--- src/rtl/dfr_matrix_multiply_if.sv ---
// Memory/handshake bundle for dfr_matrix_multiply.
// slave  : the multiplier (drives addresses, Z write port and busy).
// master : the controller/RAM side (drives start and the X/Y read data).
interface dfr_matrix_multiply_if #(
  parameter int ADDR_WIDTH = 32,
  parameter int DATA_WIDTH = 32
) ();
  logic                  start;
  logic                  busy;
  logic [ADDR_WIDTH-1:0] x_addr;
  logic [DATA_WIDTH-1:0] x_data;
  logic [ADDR_WIDTH-1:0] y_addr;
  logic [DATA_WIDTH-1:0] y_data;
  logic [ADDR_WIDTH-1:0] z_addr;
  logic [DATA_WIDTH-1:0] z_data;
  logic                  z_wen;

  modport slave (
    input  start, x_data, y_data,
    output busy, x_addr, y_addr, z_addr, z_data, z_wen
  );

  modport master (
    output start, x_data, y_data,
    input  busy, x_addr, y_addr, z_addr, z_data, z_wen
  );
endinterface

--- src/rtl/dfr_matrix_multiply.sv ---
// Sequential fixed-point matrix multiplier Z = X * Y for the DFR output layer.
// One multiply-accumulate per FETCH/ACCUM pair against 1-cycle-latency RAMs.
// Build option: define DFR_MATRIX_MULTIPLY_SATURATE_EN to clamp results to the
// signed DATA_WIDTH range; otherwise results wrap to the low DATA_WIDTH bits.
//
// state   | meaning
// --------+-----------------------------------------------------------
// S_IDLE  | waiting for start, busy low
// S_FETCH | x_addr/y_addr presented for (i,k),(k,j)
// S_ACCUM | RAM data valid, acc += x*y, step k or go write
// S_WRITE | z_wen high for Z[i][j], step j/i or finish
module dfr_matrix_multiply #(
  parameter int ADDR_WIDTH    = 32,
  parameter int DATA_WIDTH    = 32,
  parameter int X_ROWS        = 5,
  parameter int Y_COLS        = 5,
  parameter int X_COLS_Y_ROWS = 5,
  parameter int FRAC_BITS     = 0
) (
  input  logic                  clk,
  input  logic                  rst,
  dfr_matrix_multiply_if.slave  mm
);

  // Guard bits cover K full-scale products plus sign, so acc cannot overflow.
  localparam int ACC_W = 2*DATA_WIDTH + $clog2(X_COLS_Y_ROWS) + 1;

  typedef enum logic [1:0] {S_IDLE, S_FETCH, S_ACCUM, S_WRITE} state_t;

  state_t                  state_q, state_d;
  logic                    busy_q, busy_d;
  logic [31:0]             i_q, i_d, j_q, j_d, k_q, k_d;
  logic [ADDR_WIDTH-1:0]   x_addr_q, x_addr_d;
  logic [ADDR_WIDTH-1:0]   y_addr_q, y_addr_d;
  logic [ADDR_WIDTH-1:0]   z_addr_q, z_addr_d;
  logic [ADDR_WIDTH-1:0]   z_cnt_q, z_cnt_d;
  logic [DATA_WIDTH-1:0]   z_data_q, z_data_d;
  logic                    z_wen_q, z_wen_d;
  logic signed [ACC_W-1:0] acc_q, acc_d;

  logic signed [2*DATA_WIDTH-1:0] prod;
  logic signed [ACC_W-1:0]        acc_sum;
  logic signed [ACC_W-1:0]        acc_sh;
  logic [DATA_WIDTH-1:0]          z_scaled;

  assign prod    = $signed(mm.x_data) * $signed(mm.y_data);
  assign acc_sum = acc_q + $signed({{(ACC_W-2*DATA_WIDTH){prod[2*DATA_WIDTH-1]}}, prod});
  assign acc_sh  = acc_sum >>> FRAC_BITS;

`ifdef DFR_MATRIX_MULTIPLY_SATURATE_EN
  localparam logic signed [ACC_W-1:0] SAT_MAX =
    {{(ACC_W-DATA_WIDTH+1){1'b0}}, {(DATA_WIDTH-1){1'b1}}};
  localparam logic signed [ACC_W-1:0] SAT_MIN =
    {{(ACC_W-DATA_WIDTH+1){1'b1}}, {(DATA_WIDTH-1){1'b0}}};

  // Clamp the scaled sum into the signed result range.
  always_comb begin
    z_scaled = DATA_WIDTH'(acc_sh);
    if (acc_sh > SAT_MAX)      z_scaled = SAT_MAX[DATA_WIDTH-1:0];
    else if (acc_sh < SAT_MIN) z_scaled = SAT_MIN[DATA_WIDTH-1:0];
  end
`else
  assign z_scaled = DATA_WIDTH'(acc_sh);
`endif

  // Next-state and datapath: addresses are stepped incrementally so no
  // run-time multipliers are needed for i*K+k, k*C+j or i*C+j.
  always_comb begin
    state_d  = state_q;
    busy_d   = busy_q;
    i_d      = i_q;
    j_d      = j_q;
    k_d      = k_q;
    x_addr_d = x_addr_q;
    y_addr_d = y_addr_q;
    z_addr_d = z_addr_q;
    z_cnt_d  = z_cnt_q;
    z_data_d = z_data_q;
    z_wen_d  = 1'b0;
    acc_d    = acc_q;

    case (state_q)
      S_IDLE: begin
        if (mm.start) begin
          state_d  = S_FETCH;
          busy_d   = 1'b1;
          i_d      = '0;
          j_d      = '0;
          k_d      = '0;
          acc_d    = '0;
          x_addr_d = '0;
          y_addr_d = '0;
          z_cnt_d  = '0;
        end
      end
      S_FETCH: begin
        state_d = S_ACCUM;
      end
      S_ACCUM: begin
        acc_d = acc_sum;
        if (k_q == X_COLS_Y_ROWS-1) begin
          // Z word is registered here so it is stable for the whole WRITE cycle.
          state_d  = S_WRITE;
          z_wen_d  = 1'b1;
          z_data_d = z_scaled;
          z_addr_d = z_cnt_q;
        end else begin
          state_d  = S_FETCH;
          k_d      = k_q + 32'd1;
          x_addr_d = x_addr_q + ADDR_WIDTH'(1);
          y_addr_d = y_addr_q + ADDR_WIDTH'(Y_COLS);
        end
      end
      S_WRITE: begin
        acc_d   = '0;
        k_d     = '0;
        z_cnt_d = z_cnt_q + ADDR_WIDTH'(1);
        if (j_q < Y_COLS-1) begin
          state_d  = S_FETCH;
          j_d      = j_q + 32'd1;
          x_addr_d = x_addr_q - ADDR_WIDTH'(X_COLS_Y_ROWS-1);
          y_addr_d = ADDR_WIDTH'(j_q + 32'd1);
        end else if (i_q < X_ROWS-1) begin
          state_d  = S_FETCH;
          j_d      = '0;
          i_d      = i_q + 32'd1;
          x_addr_d = x_addr_q + ADDR_WIDTH'(1);
          y_addr_d = '0;
        end else begin
          state_d = S_IDLE;
          busy_d  = 1'b0;
        end
      end
      default: begin
        state_d = S_IDLE;
        busy_d  = 1'b0;
      end
    endcase
  end

  // State and datapath registers with synchronous reset.
  always_ff @(posedge clk) begin
    if (rst) begin
      state_q  <= S_IDLE;
      busy_q   <= 1'b0;
      i_q      <= '0;
      j_q      <= '0;
      k_q      <= '0;
      x_addr_q <= '0;
      y_addr_q <= '0;
      z_addr_q <= '0;
      z_cnt_q  <= '0;
      z_data_q <= '0;
      z_wen_q  <= 1'b0;
      acc_q    <= '0;
    end else begin
      state_q  <= state_d;
      busy_q   <= busy_d;
      i_q      <= i_d;
      j_q      <= j_d;
      k_q      <= k_d;
      x_addr_q <= x_addr_d;
      y_addr_q <= y_addr_d;
      z_addr_q <= z_addr_d;
      z_cnt_q  <= z_cnt_d;
      z_data_q <= z_data_d;
      z_wen_q  <= z_wen_d;
      acc_q    <= acc_d;
    end
  end

  assign mm.busy   = busy_q;
  assign mm.x_addr = x_addr_q;
  assign mm.y_addr = y_addr_q;
  assign mm.z_addr = z_addr_q;
  assign mm.z_data = z_data_q;
  assign mm.z_wen  = z_wen_q;

endmodule

--- src/flat_wrapper.sv ---
// flat-port wrapper written by rule: the top's interface ports become plain ports
module dfr_matrix_multiply_flat 
#(
  parameter int ADDR_WIDTH    = 32,
  parameter int DATA_WIDTH    = 32,
  parameter int X_ROWS        = 5,
  parameter int Y_COLS        = 5,
  parameter int X_COLS_Y_ROWS = 5,
  parameter int FRAC_BITS     = 0
)
  (clk, rst, mm_start, mm_x_data, mm_y_data, mm_busy, mm_x_addr, mm_y_addr, mm_z_addr, mm_z_data, mm_z_wen);
  dfr_matrix_multiply_if #(.ADDR_WIDTH(ADDR_WIDTH), .DATA_WIDTH(DATA_WIDTH)) mm_i ();
  input  logic clk;
  input  logic rst;
  input wire logic [$bits(mm_i.start)-1:0] mm_start;
  input wire logic [$bits(mm_i.x_data)-1:0] mm_x_data;
  input wire logic [$bits(mm_i.y_data)-1:0] mm_y_data;
  output wire logic [$bits(mm_i.busy)-1:0] mm_busy;
  output wire logic [$bits(mm_i.x_addr)-1:0] mm_x_addr;
  output wire logic [$bits(mm_i.y_addr)-1:0] mm_y_addr;
  output wire logic [$bits(mm_i.z_addr)-1:0] mm_z_addr;
  output wire logic [$bits(mm_i.z_data)-1:0] mm_z_data;
  output wire logic [$bits(mm_i.z_wen)-1:0] mm_z_wen;
  assign mm_i.start = mm_start;
  assign mm_i.x_data = mm_x_data;
  assign mm_i.y_data = mm_y_data;
  assign mm_busy = mm_i.busy;
  assign mm_x_addr = mm_i.x_addr;
  assign mm_y_addr = mm_i.y_addr;
  assign mm_z_addr = mm_i.z_addr;
  assign mm_z_data = mm_i.z_data;
  assign mm_z_wen = mm_i.z_wen;
  dfr_matrix_multiply #(.ADDR_WIDTH(ADDR_WIDTH), .DATA_WIDTH(DATA_WIDTH), .X_ROWS(X_ROWS), .Y_COLS(Y_COLS), .X_COLS_Y_ROWS(X_COLS_Y_ROWS), .FRAC_BITS(FRAC_BITS)) u_core (.clk(clk), .rst(rst), .mm(mm_i));
endmodule
--- config.mk ---
export PLATFORM = asap7
export DESIGN_NAME = dfr_matrix_multiply_flat
export DESIGN_NICKNAME = d
export VERILOG_FILES = /design/src/rtl/dfr_matrix_multiply_if.sv /design/src/rtl/dfr_matrix_multiply.sv /design/src/flat_wrapper.sv
export SDC_FILE = /design/constraint.sdc
export NUM_CORES = 2
export LEC_CHECK = 0
export ABC_AREA = 1
export BUFFER_PORTS_ARGS = -buffer_cell BUFx2_ASAP7_75t_R
export CORE_MARGIN = 2.5
export CORE_UTILIZATION = 55
export CORNER = WC
export CTS_BUF_LIST = BUFx16f_ASAP7_75t_R
export DETAILED_ROUTE_END_ITERATION = 10
export PLACE_DENSITY = 0.84
export SYNTH_ARGS = -nofsm -noshare
export SYNTH_HDL_FRONTEND = slang
export SYNTH_SLANG_ARGS = --single-unit
--- constraint.sdc ---
# times in ps, capacitances in fF
create_clock -name clk -period 1650 [get_ports clk]
set_input_delay 82.5 -clock clk [delete_from_list [all_inputs] [get_ports clk]]
set_output_delay 82.5 -clock clk [all_outputs]
set_load 10 [all_outputs]
==> flow_summary.ini <==
[detailed_routing]
wire_per_inst_um = 2.194
wl_m3_um = 4520
vias_per_cell = 7.028
firstDrtPassIters = 4
drc = 0
vias = 28890
wirelength_m2_um = 2981
ant_nets = 0
totalWireLength_um = 9019
drt-initial-drc-count = 700
wl_m4_um = 1319

[min_path]
hold_depth = 2
hp-class = in -> reg

[synthesis]
synth_ff_type = DFFHQNx1
yosysSeqAreaShare = 0.1768
synth_area_per_cell_um2 = 0.1137
postSynthCellCount = 3816
syn_area_um2 = 433.7
yosysTopAreaCell = FAx1
synth_top_area_frac = 0.1995
synth-async-reset-ratio = 0
yosysWarningCount = 1
synth_cell_type_count = 48
synth_area_leaders = FAx1 (20%), DFFHQNx1 (18%), AND2x2 (11%)
synth_nets = 4307
synth_seq_cells = 263

[sta]
fmax_mhz = 716.0
rsz0062_at_grt = no
relSlewSlack = 0.1855
period_share = 0.8464
fin_crit_ps = 1397
clock_skew_ps = 10.93
slew_viol_final = 0
finalSetupViolCount = 0
setup-tns-final_ps = 0
tightest_slew_ps = 260.6
hold_viol = 0

[placement]
gp_congestion = 0.6009
dp_hpwl_um = 7402
portBuffers = 196

[setup_path]
worstPathMaxFanout = 24
cp_slowest_stage_delay_ps = 132
critical_path_class = in -> reg
worstPathArrival_ps = 1464
crit_top_cell = FAx1
worstSetupEndpointType = flop
start_kind = input pin
worstPathRequired_ps = 1717
worst_r2r_path_depth = 22
slowest_stage = FAx1

[grt]
grt_use_total = 0.09902
overflow = 0
grt_pass1_wl_um = 14440
grt_max_degree = 110
grt_pass1_vias = 27800

[final_layout]
drive_above_1_share = 0.3390
num_antenna_cells = 0
layout_common_cells = INVx1 (848), AND2x2 (521), FAx1 (424)
area_growth_pct = 3.425
layout_commonest_cell = INVx1
nets = 4334

[clock_network]
clkLatencyLatePin_ps = 100
htree_levels = 1
clk_path_buf_depth = 3
cts_buffers = 16
post-cts-setup-buffers = 0
cts_resized = 0
cts.sinks = 263
cts_hold_buf = 0
cts-root-buf = BUFx16f
clk_pin_slew_ps = 25
cts_tree = built

[die]
chipHeight_um = 33.08
initial_core_util = 0.5565
die_width_um = 33.08
io_pins = 197
core_um2 = 779.4
dieArea_um2 = 1094
rows = 103

[outcome]
status = finished clean

[job]
drv_cap = 0
==> registers in the layout, summed over array words and instances (netlist names) <==
signal            count
u_core.mm.z_data     32
u_core.j_q            3
u_core.acc_q         32
u_core.mm.y_addr     32
u_core.state_q        2
u_core.mm.z_addr     32
u_core.k_q           32
u_core.mm.z_wen       1
u_core.i_q           32
u_core.z_cnt_q       32
u_core.mm.x_addr     32
u_core.mm.busy        1
==> worst paths after layout <==
| kind | from | to | slack, ps |
|---|---|---|---|
| worst max-delay path | mm_y_data[1] | u_core.acc_q[24]$_SDFFE_PP0P_ | 253 |
| worst min-delay path | rst | u_core.mm.x_addr[20]$_SDFFE_PP0P_ | 70 |
| worst max register to register | u_core.acc_q[21]$_SDFFE_PP0P_ | u_core.acc_q[23]$_SDFFE_PP0P_ | 322 |
| worst min register to register | u_core.z_cnt_q[30]$_SDFFE_PP0P_ | u_core.mm.z_addr[30]$_SDFFE_PP0P_ | 85 |
==> through the flow <==
| stage | worst slack (ps) | cells | util | hold slack, ps | cell area, um2 |
|---|---|---|---|---|---|
| after detailed placement | 148.4 | 4083 | 0.5667 | 88.20 | 441.7 |
| after CTS | 253.1 | 4111 | 0.5756 | 66.87 | 448.6 |
| after global placement | 171.0 | 4083 | 0.5667 | 87.14 | 441.7 |
| after floorplan | 260.3 | 3816 | - | 79.83 | 433.7 |
| final | 253.4 | 4111 | 0.5756 | 69.63 | 448.6 |
| after global routing | 171.0 | 4111 | 0.5756 | 71.33 | 448.6 |
==> synthesized netlist by cell type, types with 2 or more instances <==
| cell | number |
|---|---|
| INVx1 | 851 |
| AND2x2 | 521 |
| FAx1 | 424 |
| DFFHQNx1 | 263 |
| NAND2x1 | 261 |
| XOR2x2 | 236 |
| NOR2x1 | 210 |
| BUFx2 | 206 |
| OA21x2 | 151 |
| AO21x1 | 138 |
| AND3x1 | 119 |
| AOI21x1 | 87 |
| OR3x1 | 38 |
| XNOR2x2 | 38 |
| AO32x1 | 31 |
| OAI21x1 | 30 |
| OA211x2 | 24 |
| AND4x1 | 17 |
| INVx2 | 17 |
| OR2x2 | 16 |
| AND5x1 | 15 |
| AOI221x1 | 15 |
| OR4x1 | 11 |
| NAND2x2 | 10 |
| MAJx2 | 8 |
| NAND3x2 | 8 |
| BUFx6f | 7 |
| NOR2x2 | 7 |
| OAI22x1 | 7 |
| NOR3x2 | 6 |
| XOR2x1 | 6 |
| AO221x1 | 5 |
| NOR3x1 | 5 |
| NAND3x1 | 4 |
| OR5x1 | 4 |
| AOI211x1 | 3 |
| AOI22x1 | 3 |
| AND2x4 | 2 |
| AND3x4 | 2 |
| XNOR2x1 | 2 |
==> worst max-delay path: cells and delay by family <==
kind	cells	cell delay (ps)
AOI/OAI and AO/OA	4	125
xor gates and xnor gates	4	245
buffers and inverters	6	299
and+or+nand+nor	5	117
adders and majority gates	6	574
==> routing by layer <==
metal	GRT usage	share of wire	vias up
M7	0	0	-
M6	0	0.00011	0
M5	0.01218	0.022	2
M4	0.03407	0.15	190
M3	0.2081	0.50	1978
M2	0.2243	0.33	16210
M1	-	-	10510
==> cells by family after synthesis <==
logic type / after synthesis / share of synthesized area
buffers and inverters: 1085 / 0.1260
xor gates and xnor gates: 282 / 0.1045
AOI/OAI and AO/OA: 496 / 0.1235
and+or+nand+nor: 1258 / 0.2672
adders and majority gates: 432 / 0.2020
DFF: 263 / 0.1768
==> final cells by class <==
class	instances	area, um2
Clock buffer	18	5.774
Clock inverter	10	1.152
Fill cell	3864	330.8
Inverter	869	38.43
Multi-Input combinational cell	2468	302.4
Sequential cell	263	76.69
Tap cell	258	7.523
Timing Repair Buffer	225	16.64
Power is left out: the tool's default activity adds up to more than one toggle a clock period on the data nets, which glitch-free logic cannot reach.
